==> src/rtl/bram_read_arbiter.sv <==
// ---------------------------------------------------------------------------
// bram_read_arbiter
//  Shares one read-only image BRAM port (RD_LAT-cycle read latency) between
//  two burst requesters: the VGA pixel stream (req 0) and the preprocess
//  window fetch (req 1). One burst is granted at a time. Returned data is
//  steered to the owner only, together with a valid strobe and a done pulse.
//
//  Optional feature: define BRAM_ARB_RR_EN for round-robin arbitration.
//  Without the macro, arbitration is fixed priority and VGA wins.
//
//  Ports
//   clk, rst            clock, synchronous active-high reset
//   ena_o/wea_o/addr_o  BRAM control (wea_o tied low)
//   mem2d_i             BRAM read data
//   vga_* / pre_*       per-requester request (req/addr/len), grant pulse,
//                       read data, data valid and done pulse
//   busy_o              arbiter is not idle
//   owner_o             current or last burst owner (0=VGA, 1=PRE)
// ---------------------------------------------------------------------------
module bram_read_arbiter #(
   parameter int unsigned ADDR_W   = 18,
   parameter int unsigned DATA_W   = 8,
   parameter int unsigned LEN_W    = 20,
   parameter int unsigned RD_LAT   = 2,
   parameter int unsigned MAX_ADDR = 194400
) (
   input  logic              clk,
   input  logic              rst,
   output logic              ena_o,
   output logic              wea_o,
   output logic [ADDR_W-1:0] addr_o,
   input  logic [DATA_W-1:0] mem2d_i,
   input  logic              vga_req_i,
   input  logic [ADDR_W-1:0] vga_addr_i,
   input  logic [LEN_W-1:0]  vga_len_i,
   output logic              vga_gnt_o,
   output logic [DATA_W-1:0] vga_data_o,
   output logic              vga_data_en_o,
   output logic              vga_done_o,
   input  logic              pre_req_i,
   input  logic [ADDR_W-1:0] pre_addr_i,
   input  logic [LEN_W-1:0]  pre_len_i,
   output logic              pre_gnt_o,
   output logic [DATA_W-1:0] pre_data_o,
   output logic              pre_data_en_o,
   output logic              pre_done_o,
   output logic              busy_o,
   output logic              owner_o
);

   localparam int unsigned DRN_W = (RD_LAT > 1) ? $clog2(RD_LAT) : 1;

   typedef enum logic [1:0] {
      ST_IDLE  = 2'd0,
      ST_BURST = 2'd1,
      ST_DRAIN = 2'd2
   } state_e;

   state_e              state_q, state_d;
   logic                owner_q, owner_d;
   logic [ADDR_W-1:0]   addr_q, addr_d;
   logic [LEN_W-1:0]    cnt_q, cnt_d;
   logic [DRN_W-1:0]    drn_q, drn_d;
   logic                ena_q, ena_d;
   logic                busy_q, busy_d;
   logic                vga_gnt_q, vga_gnt_d;
   logic                pre_gnt_q, pre_gnt_d;
   logic                vga_zdone_q, vga_zdone_d;
   logic                pre_zdone_q, pre_zdone_d;
`ifdef BRAM_ARB_RR_EN
   logic                pref_q, pref_d;
`endif

   // read-return tracking: valid, owner and last-word flag per issued read
   logic [RD_LAT-1:0]   vld_pipe_q;
   logic [RD_LAT-1:0]   own_pipe_q;
   logic [RD_LAT-1:0]   lst_pipe_q;

   logic                any_req;
   logic                win_pre;
   logic [ADDR_W-1:0]   sel_addr;
   logic [LEN_W-1:0]    sel_len;
   logic [ADDR_W-1:0]   sel_base;
   logic                ret_vld, ret_own, ret_lst;

   // winner selection (only acted on in IDLE)
   always_comb begin
      any_req = vga_req_i | pre_req_i;
`ifdef BRAM_ARB_RR_EN
      // pref_q holds the requester that wins the next contention
      win_pre = pre_req_i & (~vga_req_i | pref_q);
`else
      win_pre = pre_req_i & ~vga_req_i;
`endif
      sel_addr = win_pre ? pre_addr_i : vga_addr_i;
      sel_len  = win_pre ? pre_len_i  : vga_len_i;
      sel_base = (sel_addr >= ADDR_W'(MAX_ADDR)) ? '0 : sel_addr;
   end

   // next-state and registered-output logic
   always_comb begin
      state_d     = state_q;
      owner_d     = owner_q;
      addr_d      = addr_q;
      cnt_d       = cnt_q;
      drn_d       = drn_q;
      ena_d       = 1'b0;
      vga_gnt_d   = 1'b0;
      pre_gnt_d   = 1'b0;
      vga_zdone_d = 1'b0;
      pre_zdone_d = 1'b0;
`ifdef BRAM_ARB_RR_EN
      pref_d      = pref_q;
`endif
      unique case (state_q)
         ST_IDLE: begin
            if (any_req) begin
               owner_d   = win_pre;
               vga_gnt_d = ~win_pre;
               pre_gnt_d = win_pre;
`ifdef BRAM_ARB_RR_EN
               pref_d    = ~win_pre;
`endif
               if (sel_len == '0) begin
                  // empty burst: done rides with the grant, no reads
                  vga_zdone_d = ~win_pre;
                  pre_zdone_d = win_pre;
               end else begin
                  state_d = ST_BURST;
                  ena_d   = 1'b1;
                  addr_d  = sel_base;
                  cnt_d   = sel_len;
               end
            end
         end
         ST_BURST: begin
            if (cnt_q == LEN_W'(1)) begin
               state_d = ST_DRAIN;
               drn_d   = DRN_W'(RD_LAT - 1);
            end else begin
               ena_d  = 1'b1;
               cnt_d  = cnt_q - LEN_W'(1);
               addr_d = (addr_q == ADDR_W'(MAX_ADDR - 1)) ? '0 : addr_q + ADDR_W'(1);
            end
         end
         ST_DRAIN: begin
            if (drn_q == '0) begin
               state_d = ST_IDLE;
            end else begin
               drn_d = drn_q - DRN_W'(1);
            end
         end
         default: state_d = ST_IDLE;
      endcase
      busy_d = (state_d != ST_IDLE);
   end

   // state and output registers
   always_ff @(posedge clk) begin
      if (rst) begin
         state_q     <= ST_IDLE;
         owner_q     <= 1'b0;
         addr_q      <= '0;
         cnt_q       <= '0;
         drn_q       <= '0;
         ena_q       <= 1'b0;
         busy_q      <= 1'b0;
         vga_gnt_q   <= 1'b0;
         pre_gnt_q   <= 1'b0;
         vga_zdone_q <= 1'b0;
         pre_zdone_q <= 1'b0;
`ifdef BRAM_ARB_RR_EN
         pref_q      <= 1'b0;
`endif
         vld_pipe_q  <= '0;
         own_pipe_q  <= '0;
         lst_pipe_q  <= '0;
      end else begin
         state_q     <= state_d;
         owner_q     <= owner_d;
         addr_q      <= addr_d;
         cnt_q       <= cnt_d;
         drn_q       <= drn_d;
         ena_q       <= ena_d;
         busy_q      <= busy_d;
         vga_gnt_q   <= vga_gnt_d;
         pre_gnt_q   <= pre_gnt_d;
         vga_zdone_q <= vga_zdone_d;
         pre_zdone_q <= pre_zdone_d;
`ifdef BRAM_ARB_RR_EN
         pref_q      <= pref_d;
`endif
         // ena_q is high exactly in BURST, so cnt_q==1 marks the last issue
         vld_pipe_q[0] <= ena_q;
         own_pipe_q[0] <= owner_q;
         lst_pipe_q[0] <= ena_q & (cnt_q == LEN_W'(1));
         for (int i = 1; i < RD_LAT; i++) begin
            vld_pipe_q[i] <= vld_pipe_q[i-1];
            own_pipe_q[i] <= own_pipe_q[i-1];
            lst_pipe_q[i] <= lst_pipe_q[i-1];
         end
      end
   end

   assign ret_vld = vld_pipe_q[RD_LAT-1];
   assign ret_own = own_pipe_q[RD_LAT-1];
   assign ret_lst = lst_pipe_q[RD_LAT-1];

   assign ena_o   = ena_q;
   assign wea_o   = 1'b0;
   assign addr_o  = addr_q;
   assign busy_o  = busy_q;
   assign owner_o = owner_q;

   assign vga_gnt_o = vga_gnt_q;
   assign pre_gnt_o = pre_gnt_q;

   // mem2d_i is valid in the return cycle itself, so data is steered, not re-registered
   assign vga_data_en_o = ret_vld & ~ret_own;
   assign pre_data_en_o = ret_vld & ret_own;
   assign vga_data_o    = vga_data_en_o ? mem2d_i : '0;
   assign pre_data_o    = pre_data_en_o ? mem2d_i : '0;
   assign vga_done_o    = (vga_data_en_o & ret_lst) | vga_zdone_q;
   assign pre_done_o    = (pre_data_en_o & ret_lst) | pre_zdone_q;

endmodule

==> config.mk <==
export PLATFORM = ihp-sg13g2
export DESIGN_NAME = bram_read_arbiter
export DESIGN_NICKNAME = d
export VERILOG_FILES = /design/src/rtl/bram_read_arbiter.sv
export SDC_FILE = /design/constraint.sdc
export NUM_CORES = 1
export LEC_CHECK = 0
export ABC_CLOCK_PERIOD_IN_PS = 3250
export BUFFER_PORTS_ARGS = -buffer_cell sg13g2_buf_4
export CAP_MARGIN = 20
export CORE_AREA = 18 18 148 119
export CTS_BUF_LIST = sg13g2_buf_8
export DETAILED_ROUTE_END_ITERATION = 10
export DIE_AREA = 0 0 166 137
export PLACE_DENSITY = 0.88
export SYNTH_ARGS = -nofsm -noshare
export SYNTH_HDL_FRONTEND = slang
export SYNTH_SLANG_ARGS = --single-unit
==> constraint.sdc <==
create_clock -name clk -period 3.25 [get_ports clk]
set_input_delay 0.4875 -clock clk [delete_from_list [all_inputs] [get_ports clk]]
set_output_delay 0.4875 -clock clk [all_outputs]
set_load 0.05 [all_outputs]
-- Word-level counts from Yosys, hierarchy flattened
Cells that the tools add are included.
- flip-flop bits (word level): 54
- input port bits: 88
- output and inout port bits: 44
- logic and storage cells: 77
- add/subtract/negate cells: 3
- $lt $le $gt $ge: 1
- eq/ne operators: 8
- mux-type cells: 26
- bitwise logic cells: 15
- reduce and logical (&&, ||, !) cells: 10
- operator list (cell ; number):
    18-bit 2-to-1 mux ; 6
    20-bit 2-to-1 mux ; 4
    20-bit case mux with 2 select lines ; 1
    18-bit case mux with 2 select lines ; 1
    20-bit by 1-bit equality test with 1-bit output (second input constant) ; 1
    20-bit zero test ; 1
    20-bit by 1-bit subtractor with 20-bit output (second input constant) ; 1
    18-bit by 1-bit adder with 18-bit output (second input constant) ; 1
    18-bit equality test (second input constant) ; 1
    18-bit greater-or-equal comparator (second input constant) ; 1
    8-bit 2-to-1 mux ; 2
    2-bit 2-to-1 mux ; 4
    2-bit != test (second input constant) ; 4
    1-bit bitwise AND ; 6
    1-bit inverter ; 6
    2-bit case mux with 3 select lines ; 1
    2-bit nonzero test ; 3
    1-bit 2-to-1 mux ; 5
    1-bit case mux with 2 select lines ; 2
    2-bit AND reduction ; 2
    4-bit AND reduction ; 1
    4-bit OR reduction ; 1
    1-bit bitwise OR ; 3
    3-bit OR reduction ; 1
    4 further kinds ; 4

-- Logic depth before layout (Yosys ltp)
Gate-level depths: netlist of the first run.
- word-level depth: 8
- depth in mapped cells: 12
- gate-level depth less buffers: 7

-- Worst setup path after synthesis of the first run
No wires, ideal clock.
- path kind: input -> register
- from: in vga_req_i
- to: reg addr_q[4], in the netlist addr_o[4]
- setup time: 0.128 ns
- data arrival time: 1.546 ns
- required time: 3.122 ns
- path slack: 1.575 ns
- stages on the path: 12
- path buffers: 5
- cells stage by stage: buf_8 nor2b_1 buf_4 and4_1 a221oi_1 buf_4 and2_1 buf_2 nand2b_1 buf_4 a21o_1 o21ai_1
- cells in the longest elaborated chain, start to end: 8
- elaborated cells on any way between the ends: 14
- those cells by class: 1 x order compare; 2 x eq/ne; 6 x mux; 3 x bitwise; 2 x reduce/logical
- ends and longest elaborated chain (what ; RTL line ; RTL):
    start, declared ; 33 ; input logic vga_req_i,
    1-bit inverter ; 93 ; win_pre = pre_req_i & ~vga_req_i;
    1-bit bitwise AND ; 93 ;
    18-bit 2-to-1 mux ; 95 ; sel_addr = win_pre ? pre_addr_i : vga_addr_i;
    18-bit greater-or-equal comparator ; 97 ; sel_base = (sel_addr >= ADDR_W'(MAX_ADDR)) ? '0 : sel_addr;
    18-bit 2-to-1 mux ; 97 ;
    18-bit 2-to-1 mux ; 124 ; if (sel_len == '0) begin
    18-bit 2-to-1 mux ; 117 ; if (any_req) begin
    18-bit case mux with 2 select lines ; 115 ; unique case (state_q)
    end signal, assigned ; 181 ; addr_q <= addr_d;
    end, declared ; 61 ; logic [ADDR_W-1:0] addr_q, addr_d;
Several ways; a longest one is shown, not always the timed one. The select of a mux whose other input is x is not followed.
A chain may end at the register's enable or synchronous reset.

-- Worst setup path after layout of the first run
- from: in pre_req_i
- to: reg addr_q[7], in the netlist addr_o[7]
- cells in the longest elaborated chain, start to end: 7
- elaborated cells on any way between the ends: 13
- those cells by class: 1 x order compare; 2 x eq/ne; 6 x mux; 2 x bitwise; 2 x reduce/logical
- ends and longest elaborated chain (what ; RTL line ; RTL):
    start, declared ; 40 ; input logic pre_req_i,
    1-bit bitwise AND ; 93 ;
    18-bit 2-to-1 mux ; 95 ;
    18-bit greater-or-equal comparator ; 97 ;
    18-bit 2-to-1 mux ; 97 ;
    18-bit 2-to-1 mux ; 124 ;
    18-bit 2-to-1 mux ; 117 ;
    18-bit case mux with 2 select lines ; 115 ;
Several ways; a longest one is shown, not always the timed one. The select of a mux whose other input is x is not followed.

==> flow_summary.yaml, run 1 <==
finish:
  layout_commonest_cell: "buf_4"
  antennaDiodeCount: 0
  area_growth_pct: 32.2
  drive_gt1_share_pct: 20.6
  final_area_sq_um: 9640
  final_cell_mix: "130 x buf_4, 54 x dfrbpq_1, 54 x tiehi"
  final_cells: 715
  nNetsFinal: 803
yosys:
  postSynthCellCount: 521
  yosys.area.top_type: "dfrbpq_1"
  synth_ff_type: "dfrbpq_1"
  ys_types: 35
  yosysTopAreaCellShare_pct: 36.3
  ys_ff_latch: 54
  netlist_area_sq_um: 7290
  syn_avg_cell_area_sq_um: 14.0
  ys_warn_count: 1
  synth_area_leaders: "dfrbpq_1 36%, o21ai_1 6.6%, mux2_1 6.2%"
  seq_area_frac_synth_pct: 36.3
power_and_ir_drop:
  p_int_uw: 1330
  power_switching_uw: 400
  sequentialPowerShare_pct: 57.3
  p_clk_share_pct: 21.5
  power_density_nw_per_um2: 179
  total_power_uw: 1730
  p_leak_uw: 0.260
  switching_share_pct: 23.2
  ir_drop_uv: 5030
  p_comb_share_pct: 21.2
clocking:
  cts_max_level: 3
  cts.sinks: 54
  cts_tree: "done"
  cts_buffer_depth: 2
  insertion_delay_ps: 180
  postCtsHoldBufs: 0
  post-cts-setup-buffers: 0
  cts_repair_resize_count: 0
  clk_pin_slew_ps: 30
  cts_root_buf: "buf_8"
  cts_buffers: 9
drt:
  drt_iter0_markers: 423
  avgRoutedWirePerCell_um: 27.4
  drc_errors: 0
  num_vias: 4504
  wirelength_mm: 19.6
  ant_nets: 0
  dr.pass1.iters: 5
  viasPerCell: 6.30
floorplan:
  die_x_um: 166
  ios: 132
  dieArea_sq_um: 22700
  die_h_um: 137
  core-area_sq_um: 12700
  initial_core_util_pct: 57.2
  num_tap_cells: 0
  std_cell_rows: 26
sta:
  drv_fanout: 0
  whs_ps: 258
  final-setup-viol-count: 0
  tns_ps: 0
  fin_crit_sh_pct: 74.4
  fin_crit_ps: 2420
  tightest_slew_ps: 448
  rsz0062_at_grt: "false"
  timing.fmax_ghz: 0.414
  final-hold-violation-count: 0
  clock_skew_ps: 4.02
  relSlewSlack_pct: 82.1
  slew_violations: 0
placement:
  place_hpwl_mm: 16.2
  port_buffers: 130
  dp_cells: 704
  place_area_sq_um: 9410
  gp_congestion: 0.596
critical_path:
  required_ps: 3290
  critPathKind: "input port to register"
  worst_setup_path_start_kind: "input port"
  critPathMaxFanout: 8
  arrival_ps: 2460
  cp-end-kind: "register"
grt:
  grt-ovfl-total: 0
  grt_pass1_wl_mm: 30.9
  grt_pass1_vias: 4498
  grt_start_max_net_pins: 9
  gr-usage-all-layers_pct: 11.7
  antenna_found_initial: 0
flow_run:
  maxCapViolCount: 0
outcome:
  outcome: "complete, no violations"
hold_path:
  hold_class: "register to register"
[state kept, by name, summed over array words and instances, names as in the netlist, 2 cells and up]
name and count:
vld_pipe_q 2, addr_o 18, state_q 2, lst_pipe_q 2
own_pipe_q 2, cnt_q 20
[path summary, 6_finish.rpt]
path            startpoint       endpoint  slack [ps]  depth (start not counted)
max              pre_req_i      addr_o[7]         830                         10
min          lst_pipe_q[0]  lst_pipe_q[1]         260                          1
max reg2reg     state_q[0]     addr_o[15]        1270                          8
min reg2reg  lst_pipe_q[0]  lst_pipe_q[1]         260                          1
[logic make-up (layout without fill, tap and decap cells)]
| group | Yosys count | after routing | synth area share (%) |
|---|---|---|---|
| AO/OA/AOI/OAI | 131 | 131 | 17.7 |
| other | 2 | 55 | 0.199 |
| flip-flops | 54 | 54 | 36.3 |
| AND/OR/NAND/NOR | 258 | 258 | 32.6 |
| XOR/XNOR | 1 | 1 | 0.199 |
| buffers and inverters | 50 | 191 | 6.75 |
| multiplexers | 25 | 25 | 6.22 |
[metrics by stage]
step	utilization, %	setup WS, ps
after floorplan	-	1580
after global placement	73.9	916
after detailed placement	73.9	740
after CTS	75.7	911
after global routing	75.7	738
final	75.7	832
[critical path: stages]
cell and delay (ps):
buf_4 80, nor2b_1 350, buf_1 300, buf_1 260, nand2_1 100, nand4_1 110, a21oi_2 150, nor2_1 340
a22oi_1 160, o21ai_1 120
[synth_stat cells (3+ instances only)]
cell      count
a21o_1       10
a21oi_1      43
a221oi_1      4
a22oi_1      19
and2_1       34
and4_1        3
buf_1        21
buf_2         7
buf_4         5
buf_8         6
dfrbpq_1     54
inv_1        10
mux2_1       25
nand2_1      51
nand2b_1     20
nand3_1      23
nand3b_1     11
nand4_1      10
nor2_1       29
nor2b_1      16
nor3_1       21
nor4_1       13
o21ai_1      53
or2_1         8
or3_1         5
or4_1         8
[cell type report]
cell class	count	area [sq um]
Timing Repair Buffer	169	2170
Inverter	11	61.7
Tie cell	55	399
Clock buffer	9	212
Sequential cell	54	2650
Clock inverter	2	10.9
Multi-Input combinational cell	415	4140
Fill cell	596	3100
[metal layers]
layer	wire [um]	vias to the layer above	track usage (%)	share of wire [%]
Metal5	10	-	0	0.051
Metal4	1030	2	0.139	5.2
Metal3	8790	224	18.6	45
Metal2	9790	2055	29.4	50
Metal1	-	2223	-	-
[power groups by stage]
stage	Combinational (uW)	Sequential (uW)	Clock, uW
final	366	989	372
after floorplan	193	1020	0
after CTS	359	988	379
after global placement	348	995	0
after detailed placement	357	997	0
after global routing	395	994	404
(Power assumes the default switching activity.)
==> run 2, diff against run 1 <==
ABC_CLOCK_PERIOD_IN_PS = 2200   (was 3250)
CORE_AREA = 18 18 159 127   (was 18 18 148 119)
DIE_AREA = 0 0 177 145   (was 0 0 166 137)
PLACE_DENSITY = 0.79   (was 0.88)
clock period = 2.2 ns   (was 3.25 ns; I/O delays follow)
==> run 2 against run 1 <==
Sequential share of layout area down 0.12 points. First-iteration DRC count down 0.95%. Sequential cell count unchanged. Clock skew about the same. Final cell count up 0.84%. Via count down 1.3%.
==> flow_summary.yaml, run 2 (synthesized netlist as in run 1, its figures left out) <==
finish:
  fill_cells: 779
  largest_reg_flops: 20
  area_growth_pct: 32.8
  drive_gt1_share_pct: 20.4
  final_cell_mix: "130 x buf_4, 54 x dfrbpq_1, 54 x tiehi"
  regMostFlops: "cnt_q"
  antennaDiodeCount: 0
  regArea_sq_um: 2650
  layout_commonest_cell: "buf_4"
  multiInputGateArea_sq_um: 4140
  nNetsFinal: 809
clocking:
  cts_repair_resize_count: 0
  cts.sinks: 54
  insertion_delay_ps: 180
  cts_buffer_depth: 2
  post-cts-setup-buffers: 0
  postCtsHoldBufs: 0
  cts_tree: "done"
  cts_max_level: 3
  clk_pin_slew_ps: 30
  cts_buffers: 9
  cts_root_buf: "buf_8"
drt:
  viasPerCell: 6.17
  wirelength_mm: 20.1
  wl_metal4_um: 913
  wl_metal2_mm: 10.5
  avgRoutedWirePerCell_um: 27.8
  drt_iter0_markers: 419
  drc_errors: 0
  wl_metal3_mm: 8.61
  num_vias: 4445
  maxUsedRoutingLayer: "Metal5"
  ant_nets: 0
  dr.pass1.iters: 5
grt:
  antenna_found_initial: 0
  grt_pass1_wl_mm: 31.1
  grt_start_max_net_pins: 9
  gr-usage-all-layers_pct: 10.5
  grt-ovfl-total: 0
  grt_pass1_vias: 4602
critical_path:
  cpLargestDelayFamily: "simple AND/OR/NAND/NOR gates"
  cp_num_cells: 8
  cp-end-kind: "register"
  arrival_ps: 1770
  worst_setup_path_start_kind: "register"
  critPathKind: "register to register"
  crit_chain: "or4_1 > nor4_1 > nand4_1 > and2_1 > buf_1 > o21ai_1 > a21oi_1 > nor3_1"
  required_ps: 2240
  worst-path-buf-inv: 1
  reg2reg_depth: 8
  critical_path.max_stage_delay_ps: 290
  slowest_stage: "or4_1"
  critPathMaxFanout: 8
placement:
  place_ws_ps: 350
  gp_congestion: 0.522
  port_buffers: 130
  place_hpwl_mm: 17.0
sta:
  final-hold-violation-count: 0
  timing.fmax_ghz: 0.576
  fin_crit_sh_pct: 78.9
  tns_ps: 0
  setup_ws_ps: 465
  final-setup-viol-count: 0
  relSlewSlack_pct: 85.1
  drv_fanout: 0
  fin_crit_ps: 1730
  slew_violations: 0
  clock_skew_ps: 4.20
  tightest_slew_ps: 374
  rsz0062_at_grt: "false"
power_and_ir_drop:
  p_leak_uw: 0.388
  power_density_nw_per_um2: 264
  ir_drop_uv: 6580
floorplan:
  core-area_sq_um: 14900
  num_tap_cells: 0
  dieArea_sq_um: 25700
  die_x_um: 177
  std_cell_rows: 28
  initial_core_util_pct: 49.0
  die_h_um: 145
  ios: 132
flow_run:
  maxCapViolCount: 0
outcome:
  outcome: "complete, no violations"
hold_path:
  hold_class: "register to register"
  min_path_cells: 1
run 2: cell types whose count changed in the layout (fill, tap and decap cells not counted):
cell | before | now
buf_1 | 39 | 45
run 2: final timing paths:
check	to	slack [ps]	startpoint
max	addr_o[10]	470	cnt_q[7]
min	own_pipe_q[1]	260	own_pipe_q[0]
max reg2reg	addr_o[10]	470	cnt_q[7]
min reg2reg	own_pipe_q[1]	260	own_pipe_q[0]
run 2: worst register-to-register path: cells and delay by family, from the launching register on:
kind / cells / stage delay, ps
buffers and inverters: 1 / 190
DFF: 1 / 210
AOI/OAI and AO/OA: 2 / 130
and+or+nand+nor: 5 / 1070
run 2: stage by stage:
step	cells	total power (uW)	cell area (sq um)	hold slack, ps	util, %
floorplan	574	1790	7670	246	-
global placement	710	1990	9460	250	63.5
detailed placement	710	2010	9460	253	63.5
CTS	721	2570	9680	268	65.0
global route	721	2650	9680	277	65.0
finish	721	2560	9680	265	65.0
run 2: power by group:
| part | switching (uW) | internal, uW |
|---|---|---|
| clock network | 251 | 304 |
| logic | 299 | 243 |
| registers | 46.2 | 1410 |
| total | 596 | 1960 |
run 2: final cells by class:
type	instances	area share, %
repair buffers	175	22.9
inverters	11	0.637
multi-input cells	415	42.7
clock inverters	2	0.112
flip-flops and latches	54	27.3
tie cells	55	4.12
clock buffers	9	2.19
run 2: per-layer routing:
layer	GRT usage, %	vias to the layer above
Metal1	-	2237
Metal2	26.4	2040
Metal3	16.2	164
Metal4	0.399	4
Metal5	0	-
==> run 3, diff against run 2 <==
ABC_CLOCK_PERIOD_IN_PS = 1750   (was 2200)
CORE_AREA = 18 18 152 122   (was 18 18 159 127)
DIE_AREA = 0 0 170 140   (was 0 0 177 145)
PLACE_DENSITY = 0.83   (was 0.79)
clock period = 1.75 ns   (was 2.2 ns; I/O delays follow)
==> run 3 against run 2 <==
Clock power up 24%. Critical path depth unchanged. Final area up 1.5%. Sequential cell count unchanged. Via count up 1.5%. Global-route usage up 1.0 points. Die area down 7.3%. First-iteration DRC count down 21%. Worst hold slack worse by 32 ps. Largest cell class unchanged.
==> flow_summary.yaml, run 3 (synthesized netlist as in run 1, its figures left out) <==
finish:
  final_cells: 732
  layout_commonest_cell: "buf_4"
  fill_cells: 684
  antennaDiodeCount: 0
  nNetsFinal: 820
  regMostFlops: "cnt_q"
  regArea_sq_um: 2650
  final_cell_mix: "132 x buf_4, 54 x dfrbpq_1, 54 x tiehi"
  area_growth_pct: 34.8
  final_area_sq_um: 9830
  multiInputGateArea_sq_um: 4150
  drive_gt1_share_pct: 21.3
  largest_reg_flops: 20
sta:
  fin_crit_sh_pct: 94.7
  final-hold-violation-count: 0
  final-setup-viol-count: 0
  clock_skew_ps: 7.34
  timing.fmax_ghz: 0.604
  relSlewSlack_pct: 86.2
  drv_fanout: 0
  tns_ps: 0
  slew_violations: 0
  fin_crit_ps: 1660
  tightest_slew_ps: 346
  rsz0062_at_grt: "true"
grt:
  grt_pass1_wl_mm: 31.2
  grt_start_max_net_pins: 9
  grt_pass1_vias: 4606
  gr-usage-all-layers_pct: 11.5
  antenna_found_initial: 0
  grt-ovfl-total: 0
placement:
  dp_cells: 721
  place_hpwl_mm: 16.9
  place_area_sq_um: 9590
  port_buffers: 130
  gp_congestion: 0.522
power_and_ir_drop:
  power_density_nw_per_um2: 328
  total_power_uw: 3230
  p_leak_uw: 0.300
  ir_drop_uv: 3190
critical_path:
  cp-end-kind: "register"
  arrival_ps: 1710
  critPathMaxFanout: 8
  critPathKind: "register to register"
  r2r_setup_slack_ps: 90
  reg2reg_depth: 8
  required_ps: 1800
  worst_setup_path_start_kind: "register"
outcome:
  outcome: "complete, no violations"
hold_path:
  hold_class: "input port to register"
  min_path_cells: 2
clocking:
  cts_root_buf: "buf_8"
  cts_buffer_depth: 2
  cts.sinks: 54
  cts_tree: "done"
  clk_pin_slew_ps: 40
  insertion_delay_ps: 180
  cts_buffers: 9
  post-cts-setup-buffers: 0
  cts_max_level: 3
  postCtsHoldBufs: 0
floorplan:
  dieArea_sq_um: 23800
  std_cell_rows: 27
  die_x_um: 170
  core-area_sq_um: 13600
  initial_core_util_pct: 53.5
  ios: 132
  num_tap_cells: 0
  die_h_um: 140
drt:
  num_vias: 4511
  viasPerCell: 6.16
  ant_nets: 0
  drc_errors: 0
  avgRoutedWirePerCell_um: 27.4
  drt_iter0_markers: 333
  dr.pass1.iters: 4
  wirelength_mm: 20.0
flow_run:
  maxCapViolCount: 0
==> run 3: final cells by class <==
| cell class | instances | share of cell area [%] |
|---|---|---|
| clock inverters | 2 | 0.111 |
| repair buffers | 186 | 23.9 |
| clock buffers | 9 | 2.16 |
| tie cells | 55 | 4.06 |
| flip-flops and latches | 54 | 26.9 |
| multi-input cells | 415 | 42.2 |
| inverters | 11 | 0.628 |
==> run 3: stage by stage <==
step,hold WS (ps),worst slack (ps),utilization [%]
5_1_grt,224,-18.6,72.2
6_report,233,93.3,72.2
3_5_place_dp,257,-12.3,70.4
2_1_floorplan,246,221,-
3_3_place_gp,251,88.6,70.4
4_1_cts,226,87.9,72.1
==> run 3: worst paths after layout <==
kind	end	startpoint
worst max-delay path	cnt_q[11]	cnt_q[7]
worst min-delay path	addr_o[10]	rst
worst max register to register	cnt_q[11]	cnt_q[7]
worst min register to register	own_pipe_q[1]	own_pipe_q[0]
==> run 3: worst max-delay path, cell delays in order (launching register included) <==
cell	delay, ps
dfrbpq_1	210
or4_1	280
nor4_1	190
nand4_1	250
and2_1	170
buf_4	120
buf_1	150
a22oi_1	110
nor2_1	40
==> run 3: power breakdown <==
group | total, uW | switching, uW | internal (uW)
sequential | 1840 | 59.4 | 1780
clock | 692 | 309 | 383
combinational | 696 | 380 | 316
==> run 3: routing by layer <==
layer | global-route usage (%) | vias to the layer above | routed length [um]
Metal4 | 0.366 | 0 | 971
Metal3 | 17.4 | 182 | 8300
Metal2 | 29.6 | 2063 | 10800
Metal1 | - | 2266 | -
Metal5 | 0 | - | 0
==> run 3: repair_timing <==
| action | 4_1_cts | 5_1_grt |
|---|---|---|
| resized for setup | 0 | 1 |
| setup endpoints to repair | 0 | 3 |
| endpoints found under the hold margin | 0 | 0 |
